$ cat src/rtl/ieee1687_pkg.sv
// Shared IR codes, TDR field layout and the update-decode helper for the
// IJTAG instrument-access segment.
package ieee1687_pkg;

  localparam int IR_W   = 4;
  localparam int ADDR_W = 4;
  localparam int DATA_W = 8;
  localparam int STAT_W = 8;
  localparam int PAD_W  = 4;
  localparam int TDR_L  = ADDR_W + DATA_W + PAD_W;

  localparam int ADDR_MSB = 15;
  localparam int ADDR_LSB = 12;
  localparam int DATA_MSB = 11;
  localparam int DATA_LSB = 4;
  localparam int PAD_MSB  = 3;
  localparam int PAD_LSB  = 0;

  typedef enum logic [IR_W-1:0] {
    IR_BYPASS       = 4'h0,
    IR_IDCODE       = 4'h1,
    IR_IJTAG_ACCESS = 4'h8
  } ir_e;

  typedef struct packed {
    logic              enable;
    logic [ADDR_W-1:0] addr;
    logic [DATA_W-1:0] data;
  } instr_req_t;

  // Takes the non-padding part of the TDR; address 0 means "no instrument".
  function automatic instr_req_t decode_fields(input logic [TDR_L-PAD_W-1:0] f);
    instr_req_t req;
    req.addr   = f[ADDR_MSB-PAD_W:ADDR_LSB-PAD_W];
    req.data   = f[DATA_MSB-PAD_W:DATA_LSB-PAD_W];
    req.enable = |f[ADDR_MSB-PAD_W:ADDR_LSB-PAD_W];
    return req;
  endfunction

endpackage

$ cat src/rtl/ieee1687_ijtag_tdr.sv
// Generic capture/shift/update test data register with parallel-in and a
// shadow output register; all activity is gated by the select input.
module ijtag_tdr #(
  parameter int L    = 16,
  parameter int SH_W = 13
) (
  input  logic            tck,
  input  logic            trst_n,
  input  logic            sel,
  input  logic            capture,
  input  logic            shift,
  input  logic            update,
  input  logic            tdi,
  input  logic [L-1:0]    pdata,
  input  logic [SH_W-1:0] shadow_d,
  output logic [L-1:0]    sr,
  output logic [SH_W-1:0] shadow
);

  // Capture beats shift beats update; a deselected register holds everything.
  always_ff @(posedge tck or negedge trst_n) begin
    if (!trst_n) begin
      sr     <= {L{1'b0}};
      shadow <= {SH_W{1'b0}};
    end else if (sel) begin
      if (capture) begin
        sr <= pdata;
      end else if (shift) begin
        sr <= {tdi, sr[L-1:1]};
      end else if (update) begin
        shadow <= shadow_d;
      end else begin
        sr <= sr;
      end
    end else begin
      sr <= sr;
    end
  end

endmodule

$ cat src/rtl/ieee1687_network.sv
// IJTAG instrument-access segment: IR decode, TDR field slicing, instrument
// enable generation and tdo gating around a generic TDR.
module ieee1687_network
  import ieee1687_pkg::*;
(
  input  logic              tck,
  input  logic              trst_n,
  input  logic              tms,
  input  logic              tdi,
  output logic              tdo,
  input  logic              capture_dr,
  input  logic              shift_dr,
  input  logic              update_dr,
  input  logic [IR_W-1:0]   ir,
  output logic [DATA_W-1:0] instr_data,
  output logic [ADDR_W-1:0] instr_addr,
  output logic              instr_enable,
  input  logic [STAT_W-1:0] instr_status
);

  logic             sel_s;
  logic [TDR_L-1:0] sr_s;
  logic [TDR_L-1:0] pdata_s;
  instr_req_t       req_d_s;
  instr_req_t       req_r;
  logic             unused_s;

  assign sel_s   = (ir == IR_IJTAG_ACCESS);
  assign pdata_s = {{(TDR_L-STAT_W){1'b0}}, instr_status};
  assign req_d_s = decode_fields(sr_s[TDR_L-1:PAD_W]);

  ijtag_tdr #(
    .L    (TDR_L),
    .SH_W ($bits(instr_req_t))
  ) u_tdr (
    .tck      (tck),
    .trst_n   (trst_n),
    .sel      (sel_s),
    .capture  (capture_dr),
    .shift    (shift_dr),
    .update   (update_dr),
    .tdi      (tdi),
    .pdata    (pdata_s),
    .shadow_d (req_d_s),
    .sr       (sr_s),
    .shadow   (req_r)
  );

  // Padding bits only matter as they pass through sr[0]; tms is decoded upstream.
  assign unused_s = ^{tms, sr_s[PAD_MSB:PAD_LSB]};

  assign tdo          = sel_s ? sr_s[0] : 1'b0;
  assign instr_addr   = req_r.addr;
  assign instr_data   = req_r.data;
  assign instr_enable = req_r.enable;

endmodule

$ cat config.mk
export PLATFORM = ihp-sg13g2
export DESIGN_NAME = ieee1687_network
export DESIGN_NICKNAME = d
export VERILOG_FILES = /design/src/rtl/ieee1687_pkg.sv /design/src/rtl/ieee1687_ijtag_tdr.sv /design/src/rtl/ieee1687_network.sv
export SDC_FILE = /design/constraint.sdc
export NUM_CORES = 1
export LEC_CHECK = 0
export BUFFER_PORTS_ARGS = -buffer_cell sg13g2_buf_4
export CAP_MARGIN = 30
export CORE_MARGIN = 35
export CORE_UTILIZATION = 40
export CTS_CLUSTER_DIAMETER = 120
export DETAILED_ROUTE_END_ITERATION = 6
export PLACE_DENSITY = 0.66
export SYNTH_ARGS = -nofsm -noshare
export SYNTH_HDL_FRONTEND = slang
export SYNTH_SLANG_ARGS = --single-unit
$ cat constraint.sdc
create_clock -name tck -period 1.1 [get_ports tck]
set_clock_uncertainty 0.1 [all_clocks]
set_input_delay 0.22 -clock tck [delete_from_list [all_inputs] [get_ports tck]]
set_output_delay 0.22 -clock tck [all_outputs]
set_load 0.02 [all_outputs]
==> key figures, run 1 <==
STA
  • Slew Limit Headroom: 91.16%
  • Tcrit/Tclk final: 87.31%
  • Final Hold Vio Count: 0
  • Final setup viols: 0
  • Measured slew at the worst slew-check pin: 221.6 ps
  • Tmin final: 960.4 ps
  • Final worst slack: 139.6 ps
  • FMAX: 1041 MHz
  • Fin Setup TNS: 0 ps
  • Max-slew violations: 0
  • Pins over their fanout limit: 0
  • RSZ-0062 raised after global routing: no
  • Hold Slack: 120.3 ps

Worst setup path
  • Reg2Reg Setup Slack: 370 ps
  • Worst path slowest cell: and3_1
  • R2R Path End: u_tdr.shadow[12]
  • Crit path DAT: 640 ps
  • CP bufs+invs: 2
  • Critical Path Sink Type: output port
  • Most frequent CP cell: buf_4
  • WP data required: 780 ps
  • R2R Path Start: u_tdr.sr[15]
  • Startpoint class of the critical path: input pin
  • Largest delay share family, worst path: simple AND/OR/NAND/NOR gates
  • R2R depth: 2
  • Worst path cell trace: buf_4 -> nor2b_1 -> and3_1 -> buf_4
  • Critical path peak fanout: 2
  • WS Path Type: input pin to output port
  • Worst path max stage delay: 140 ps
  • Worst Setup SP: ir[3]

Route
  • Antenna Nets Post-Route: 0
  • WL final: 4.231 mm
  • DR WL/cell: 31.34 um
  • 1st-pass router iterations: 2
  • Remaining DRCs: 0
  • Avg Vias per Cell: 5.615
  • Initial DRC count: 32
  • Total number of vias: 758

GRT
  • Overflow after GRT: 0
  • Vias in the first global route: 895
  • First-pass GRT wire length: 6.350 mm
  • GRT Util Overall: 2.791%
  • Initial antenna violation count: 0
  • Largest net degree at the start of global routing: 9

CTS
  • Clock slew seen by the registers of the worst setup and hold paths: 40 ps
  • Root buffer cell: buf_4
  • Hold-fix buffers, CTS: 0
  • CTS tree: done
  • Worst-skew pair later-pin latency: 210 ps
  • CTS max path bufs: 2
  • Num CTS Buffers: 9
  • Post-CTS setup buffers: 0
  • Post-CTS sizing: 0
  • Htree depth: 3
  • Clock tree sinks: 29

Placed design
  • Place WS: -43.03 ps
  • GPL Wtd Cong: 0.4891
  • Hpwl dp: 3.397 mm
  • PortBufs: 31

Die
  • Die width: 146.7 um
  • Total die area: 0.02152 mm^2
  • Starting Density: 42.93%
  • Core ar.: 0.005481 mm^2
  • Ports: 33
  • Std-Cell Rows: 19
  • Die outline height: 146.7 um
  • # Taps: 0

Pwr
  • P per Cell Area: 822.3 mW/mm^2
  • Leakage power: 178.3 nW
  • Total power: 0.002444 W
  • Maximum vdd drop: 0.006019 V

Cells and area
  • Ant diodes: 0
  • Layout overhead on the synthesized area: 26.29%
  • Final #Nets: 153
  • Share of cells above drive strength 1: 35.56%
  • Filler cell count: 292
  • Utilization after layout: 54.22%

Logic synthesis
  • Mapped Cells: 87
  • Sequential share of the synthesized area: 60.37%
  • Synth Net Count: 106
  • Post-Syn Area per Cell: 27.05 um^2
  • Yosys reg bits: 29
  • Cell Area, Synth: 0.002353 mm^2
  • Synth warn: 1
  • Synth cell types: 14

Hold path
  • Worst hold path class: input pin to async pin

Job
  • Max Cap Viol: 0

Outcome
  • Outcome: completed
-- kinds of logic after synthesis --
| group | after synthesis | share of synthesized area (%) |
|---|---|---|
| multiplexers | 37 | 28.53 |
| flip-flops | 29 | 60.37 |
| AND/OR/NAND/NOR | 16 | 7.170 |
| buffers and inverters | 5 | 3.932 |
-- area by class of cell --
type | count | area (um^2) | area share [%]
Multi-Input combinational cell | 53 | 840.1 | 28.27
Clock buffer | 9 | 130.6 | 4.396
Timing Repair Buffer | 41 | 564.3 | 18.99
Sequential cell | 29 | 1421 | 47.80
Clock inverter | 3 | 16.33 | 0.5495
-- cells in the mapped netlist --
cell,n,share of area [%]
nand2b_1,1,0.39
buf_8,1,1.0
nor2_1,1,0.31
nand4_1,1,0.46
buf_16,1,1.9
buf_1,2,0.62
nor2b_1,9,3.5
nor4_2,1,0.93
buf_2,1,0.39
or4_1,1,0.62
mux2_1,37,29
and3_1,1,0.54
nor2_2,1,0.46
dfrbpq_1,29,60
-- worst max-delay path by stage --
stage	slack, ps	endpoint	depth (start not counted)
2_1_floorplan	-90	u_tdr.sr[10]	4
3_3_place_gp	-40	u_tdr.sr[14]	5
3_5_place_dp	-40	u_tdr.sr[4]	5
4_1_cts	130	tdo	4
5_1_grt	90	tdo	4
6_report	140	tdo	4
-- flip-flops by register name, indices dropped and copies added (netlist names) --
signal        count
u_tdr.sr         16
u_tdr.shadow     13
-- layout by cell type, fill, tap and decap left out, drive strengths merged --
master  count
or4         1
nor4        1
dfrbpq     29
mux2       37
nand2b      1
inv         3
nand4       1
nor2b       9
and3        1
buf        50
nor2        2
-- metal layers --
layer / routed length (um) / global-route usage [%] / vias up
Metal5: 0 / 0 / -
Metal4: 17 / 0 / 0
Metal3: 1877 / 4.650 / 2
Metal2: 2336 / 6.720 / 332
Metal1: - / - / 424
-- worst reg2reg max path: cells and delay by family, from the launching register on --
kind,cells,stage delay [ps]
simple gates,1,210
flops,1,200
mux,1,110
-- power breakdown --
part,internal (W),switching [W],total [W]
Clock,0.000306,0.000244,0.000550
Combinational,0.000163,0.0000765,0.000240
Sequential,0.00160,0.0000527,0.00165
-- per-stage QoR --
step                cell area, um^2  cells
floorplan                      2353     87
global placement               2825    123
detailed placement             2825    123
CTS                            2972    135
global route                   2972    135
finish                         2972    135
Note: power is estimated with default switching activity, not from simulation.
==> inputs of run 2 (changes only) <==
--- a/config.mk
+++ b/config.mk
@@ -11,6 +11,7 @@
 export CORE_UTILIZATION = 40
 export CTS_CLUSTER_DIAMETER = 120
 export DETAILED_ROUTE_END_ITERATION = 6
+export GPL_TIMING_DRIVEN = 0
 export PLACE_DENSITY = 0.66
 export SYNTH_ARGS = -nofsm -noshare
 export SYNTH_HDL_FRONTEND = slang
==> run 2 against run 1 <==
Compared with the run above:
- non-clock buffer count increased by 3
- clock power increased by 1%
- via count increased by 4.2%
- first-iteration DRC count decreased by 16%
- sequential share of layout area decreased by 0.55 points
- combinational power increased by 3%
- highest routed layer unchanged
==> key figures, run 2 (synthesis results as in run 1) <==
Placed design
  • GPL Wtd Cong: 0.4938
  • Place WS: -570.2 ps
  • Dpl cells: 125
  • PortBufs: 30
  • Placed Area: 0.002847 mm^2
  • Hpwl dp: 3.532 mm

Die
  • # Taps: 0
  • Total die area: 0.02152 mm^2
  • Std-Cell Rows: 19
  • Die width: 146.7 um
  • Ports: 33
  • Core ar.: 0.005481 mm^2
  • Die outline height: 146.7 um
  • Starting Density: 42.93%

Route
  • DR WL/cell: 31.88 um
  • Routed wl Metal3: 1.932 mm
  • Avg Vias per Cell: 5.725
  • 1st-pass router iterations: 4
  • Initial DRC count: 27
  • Antenna Nets Post-Route: 0
  • Metal2 Wirelength: 2.422 mm
  • Metal4 WL post-DR: 44 um
  • Remaining DRCs: 0
  • WL final: 4.399 mm
  • Total number of vias: 790

CTS
  • Root buffer cell: buf_4
  • Clock tree sinks: 29
  • CTS max path bufs: 2
  • Worst-skew pair later-pin latency: 220 ps
  • Num CTS Buffers: 9
  • Clock slew seen by the registers of the worst setup and hold paths: 40 ps
  • CTS tree: done
  • Htree depth: 3

Worst setup path
  • Reg2Reg Setup Slack: 370 ps
  • WS Path Type: input pin to flip-flop
  • WP data required: 1100 ps
  • Startpoint class of the critical path: input pin
  • Critical path peak fanout: 8
  • Crit path DAT: 1040 ps
  • Critical Path Sink Type: flip-flop

GRT
  • Initial antenna violation count: 0
  • GRT Util Overall: 2.958%
  • Vias in the first global route: 904
  • Overflow after GRT: 0
  • Largest net degree at the start of global routing: 9
  • First-pass GRT wire length: 6.674 mm

Cells and area
  • Ant diodes: 0
  • Filler cell count: 288
  • Regs by FF count: u_tdr.sr x16, u_tdr.shadow x13
  • Share of cells above drive strength 1: 34.06%
  • Largest Register: u_tdr.sr
  • Commonest non-fill, non-tap cells in the layout: buf_4 (39), mux2_1 (37), dfrbpq_1 (29)
  • Finished Layout Cells: 138
  • Max FFs per register: 16
  • Layout overhead on the synthesized area: 27.76%
  • Commonest non-fill, non-tap cell in the layout: buf_4
  • Final #Nets: 156
  • Fin area: 0.003006 mm^2

Pwr
  • Total power: 0.002458 W
  • P per Cell Area: 817.7 mW/mm^2
  • Leakage power: 178.0 nW
  • Maximum vdd drop: 0.003154 V

STA
  • Slew Limit Headroom: 91.21%
  • Pins over their fanout limit: 0
  • Final setup viols: 0
  • Final Hold Vio Count: 0
  • Measured slew at the worst slew-check pin: 220.3 ps
  • Fin Setup TNS: 0 ps
  • Max-slew violations: 0
  • Final worst slack: 59.36 ps
  • Tcrit/Tclk final: 94.60%
  • RSZ-0062 raised after global routing: no
  • Tmin final: 1041 ps
  • FMAX: 960.9 MHz

Outcome
  • Outcome: completed

Hold path
  • Worst hold path class: input pin to flip-flop

Job
  • Max Cap Viol: 0
run 2: cell count changes in the layout (fill, tap and decap cells not counted):
cell / previous run / this run
buf_1: 4 / 8
buf_4: 43 / 39
buf_2: 2 / 4
buf_16: 0 / 1
run 2: worst paths after layout:
path / start / to / cells past startpoint
setup / recovery: ir[3] / u_tdr.shadow[0] / 7
hold / removal: tdi / u_tdr.sr[15] / 3
setup reg to reg: u_tdr.sr[15] / u_tdr.shadow[12] / 2
hold reg to reg: u_tdr.sr[0] / u_tdr.sr[0] / 1
max in group asynchronous: trst_n / u_tdr.shadow[5] / 3
min in group asynchronous: trst_n / u_tdr.sr[2] / 3
run 2: area by class of cell:
| class | count | area [um^2] | share of cell area [%] |
|---|---|---|---|
| flip-flops and latches | 29 | 1421 | 47.25 |
| multi-input cells | 53 | 840.1 | 27.94 |
| repair buffers | 39 | 504.4 | 16.78 |
| clock buffers | 9 | 130.6 | 4.345 |
| plain buffers | 5 | 94.35 | 3.138 |
| clock inverters | 3 | 16.33 | 0.5432 |
run 2: where the power goes:
part	switching, W	total (W)	internal, W
clock network	0.000250	0.000556	0.000306
logic	0.0000806	0.000247	0.000166
registers	0.0000538	0.00165	0.00160
total	0.000385	0.00246	0.00207
run 2: timing repair:
action | CTS | global route
resized for setup | 2 | 1
hold buffers | 0 | 0
setup buffers | 1 | 0
endpoints found under the setup margin | 18 | 8
pin swaps | 1 | 0
run 2: routing by layer:
metal | global-route usage [%] | vias to the layer above | part of all wire, %
Metal2 | 7.435 | 348 | 55
Metal1 | - | 434 | -
Metal3 | 4.682 | 8 | 44
Metal5 | 0 | - | 0
Metal4 | 0 | 0 | 1.0
run 2: critical path, cell delays in order:
cell and delay (ps):
buf_4 70, nor2b_1 120, nand4_1 110, buf_2 120, buf_2 100, buf_2 140, mux2_1 160
run 2: metrics by stage:
| step | hold slack (ps) | utilization, % |
|---|---|---|
| after global placement | 208.2 | 50.88 |
| after floorplan | 197.9 | - |
| final | 163.8 | 54.85 |
| after global routing | 149.9 | 54.85 |
| after CTS | 159.4 | 54.82 |
| after detailed placement | 209.9 | 51.94 |
==> inputs of run 3 (changes only) <==
--- a/config.mk
+++ b/config.mk
@@ -7,7 +7,7 @@
 export LEC_CHECK = 0
 export BUFFER_PORTS_ARGS = -buffer_cell sg13g2_buf_4
 export CAP_MARGIN = 30
-export CORE_MARGIN = 35
+export CORE_MARGIN = 20
 export CORE_UTILIZATION = 40
 export CTS_CLUSTER_DIAMETER = 120
 export DETAILED_ROUTE_END_ITERATION = 6
==> run 3 against run 2 <==
Compared with the run above:
- cell area stayed put
- routed wire length is 13% lower
- first-iteration DRC count is 33% higher
- critical path depth stayed put
- count of clock-buffer cells in the layout stayed put
- worst hold slack hardly changed
- sequential share of layout area stayed put
- global-route usage is 1.4 points higher
- critical endpoint is now u_tdr.shadow[12]
- largest power group unchanged
==> key figures, run 3 (synthesis results as in run 1) <==
Worst setup path
  • Most frequent CP cell: buf_2
  • Worst path cell trace: buf_4 -> nor2b_1 -> nand4_1 -> buf_2 -> buf_2 -> buf_2 -> mux2_1
  • Crit path DAT: 1030 ps
  • WS Path Type: input pin to flip-flop
  • Worst path slowest cell: mux2_1
  • Critical Path Sink Type: flip-flop
  • WP data required: 1100 ps
  • Startpoint class of the critical path: input pin
  • Worst path max stage delay: 150 ps
  • Critical path peak fanout: 8

Pwr
  • Total internal power: 0.002074 W
  • Leakage power: 177.2 nW
  • Sw frac: 15.61%
  • Net load switching power: 0.0003837 W
  • Maximum vdd drop: 0.008863 V
  • P per Cell Area: 817.4 mW/mm^2
  • Clk pwr share: 22.8%
  • Flop pwr share: 67.3%
  • Comb pwr share: 9.9%

Route
  • Remaining DRCs: 0
  • Initial DRC count: 36
  • Antenna Nets Post-Route: 0
  • DR WL/cell: 27.73 um
  • Total number of vias: 777
  • 1st-pass router iterations: 3
  • WL final: 3.827 mm
  • Avg Vias per Cell: 5.630

CTS
  • Root buffer cell: buf_4
  • CTS max path bufs: 2
  • Htree depth: 3
  • Num CTS Buffers: 9
  • Clock slew seen by the registers of the worst setup and hold paths: 40 ps
  • CTS tree: done
  • Worst-skew pair later-pin latency: 210 ps
  • Clock tree sinks: 29

Die
  • Core ar.: 0.005481 mm^2
  • Die outline height: 116.7 um
  • Starting Density: 42.93%
  • Die width: 116.7 um
  • Ports: 33
  • Total die area: 0.01362 mm^2
  • # Taps: 0
  • Std-Cell Rows: 19

Cells and area
  • Finished Layout Cells: 138
  • Largest Register: u_tdr.sr
  • Regs by FF count: u_tdr.sr x16, u_tdr.shadow x13
  • Ant diodes: 0
  • Commonest non-fill, non-tap cells in the layout: buf_4 (39), mux2_1 (37), dfrbpq_1 (29)
  • Filler cell count: 294
  • Commonest non-fill, non-tap cell in the layout: buf_4
  • Share of cells above drive strength 1: 34.06%
  • Layout overhead on the synthesized area: 27.76%
  • Final #Nets: 156
  • Max FFs per register: 16

STA
  • Pins over their fanout limit: 0
  • Tmin final: 1030 ps
  • RSZ-0062 raised after global routing: no
  • Measured slew at the worst slew-check pin: 224.5 ps
  • Slew Limit Headroom: 91.05%
  • Final worst slack: 69.51 ps
  • FMAX: 970.4 MHz
  • Fin Setup TNS: 0 ps
  • Final setup viols: 0
  • Tcrit/Tclk final: 93.68%
  • Final Hold Vio Count: 0
  • Max-slew violations: 0

Hold path
  • Worst hold path class: input pin to flip-flop

GRT
  • First-pass GRT wire length: 6.170 mm
  • Vias in the first global route: 926
  • GRT Util Overall: 4.317%
  • Largest net degree at the start of global routing: 9
  • Initial antenna violation count: 0
  • Overflow after GRT: 0

Placed design
  • Dpl cells: 125
  • PortBufs: 30
  • GPL Wtd Cong: 0.4933
  • Hpwl dp: 2.946 mm
  • Place WS: -530.2 ps

Outcome
  • Outcome: completed

Job
  • Max Cap Viol: 0
## run 3: final timing paths
kind / from / end / slack [ps] / depth (start not counted)
setup / recovery: ir[3] / u_tdr.shadow[12] / 70 / 7
hold / removal: tdi / u_tdr.sr[15] / 160 / 3
setup reg to reg: u_tdr.sr[15] / u_tdr.shadow[12] / 350 / 2
hold reg to reg: u_tdr.sr[1] / u_tdr.sr[1] / 220 / 1
max in group asynchronous: trst_n / u_tdr.shadow[6] / 400 / 3
min in group asynchronous: trst_n / u_tdr.sr[1] / 430 / 3
## run 3: power groups by stage
stage	Sequential, W	Clock, W	Combinational [W]
6_report	0.00165	0.000559	0.000243
3_5_place_dp	0.00167	0	0.000245
4_1_cts	0.00166	0.000577	0.000248
3_3_place_gp	0.00167	0	0.000235
5_1_grt	0.00167	0.000618	0.000262
2_1_floorplan	0.00166	0	0.000139
## run 3: critical path: cells and delay by family
family        cells  cell delay (ps)
mux               1              150
simple gates      2              220
buf+inv           4              430
## run 3: through the flow
stage | power, W | instance area [um^2] | hold WS, ps | util, %
after global routing | 0.002546 | 3006 | 156.4 | 54.85
after CTS | 0.002482 | 3005 | 156.9 | 54.82
after floorplan | 0.001803 | 2353 | 197.9 | -
after global placement | 0.001905 | 2789 | 209.6 | 50.88
final | 0.002457 | 3006 | 163.6 | 54.85
after detailed placement | 0.001918 | 2847 | 210.6 | 51.94
## run 3: area by class of cell
cell class | instances | area (um^2) | share of cell area [%]
flip-flops and latches | 29 | 1421 | 47.25
multi-input cells | 53 | 840.1 | 27.94
repair buffers | 39 | 504.4 | 16.78
clock buffers | 9 | 130.6 | 4.345
plain buffers | 5 | 94.35 | 3.138
clock inverters | 3 | 16.33 | 0.5432
## run 3: layer usage
layer / part of all wire, % / up-vias / global-route usage, % / wire, um
Metal3: 45 / 2 / 6.831 / 1719
Metal1: - / 435 / - / -
Metal5: 0 / - / 0 / 0
Metal2: 55 / 340 / 10.97 / 2094
Metal4: 0.34 / 0 / 0 / 13
## run 3: what timing repair did
item                                    4_1_cts  5_1_grt
endpoints found under the setup margin       18        4
resized for setup                             2        1
hold buffers                                  0        0
setup buffers                                 1        0
pin swaps                                     1        0
hold endpoints to repair                      0        0
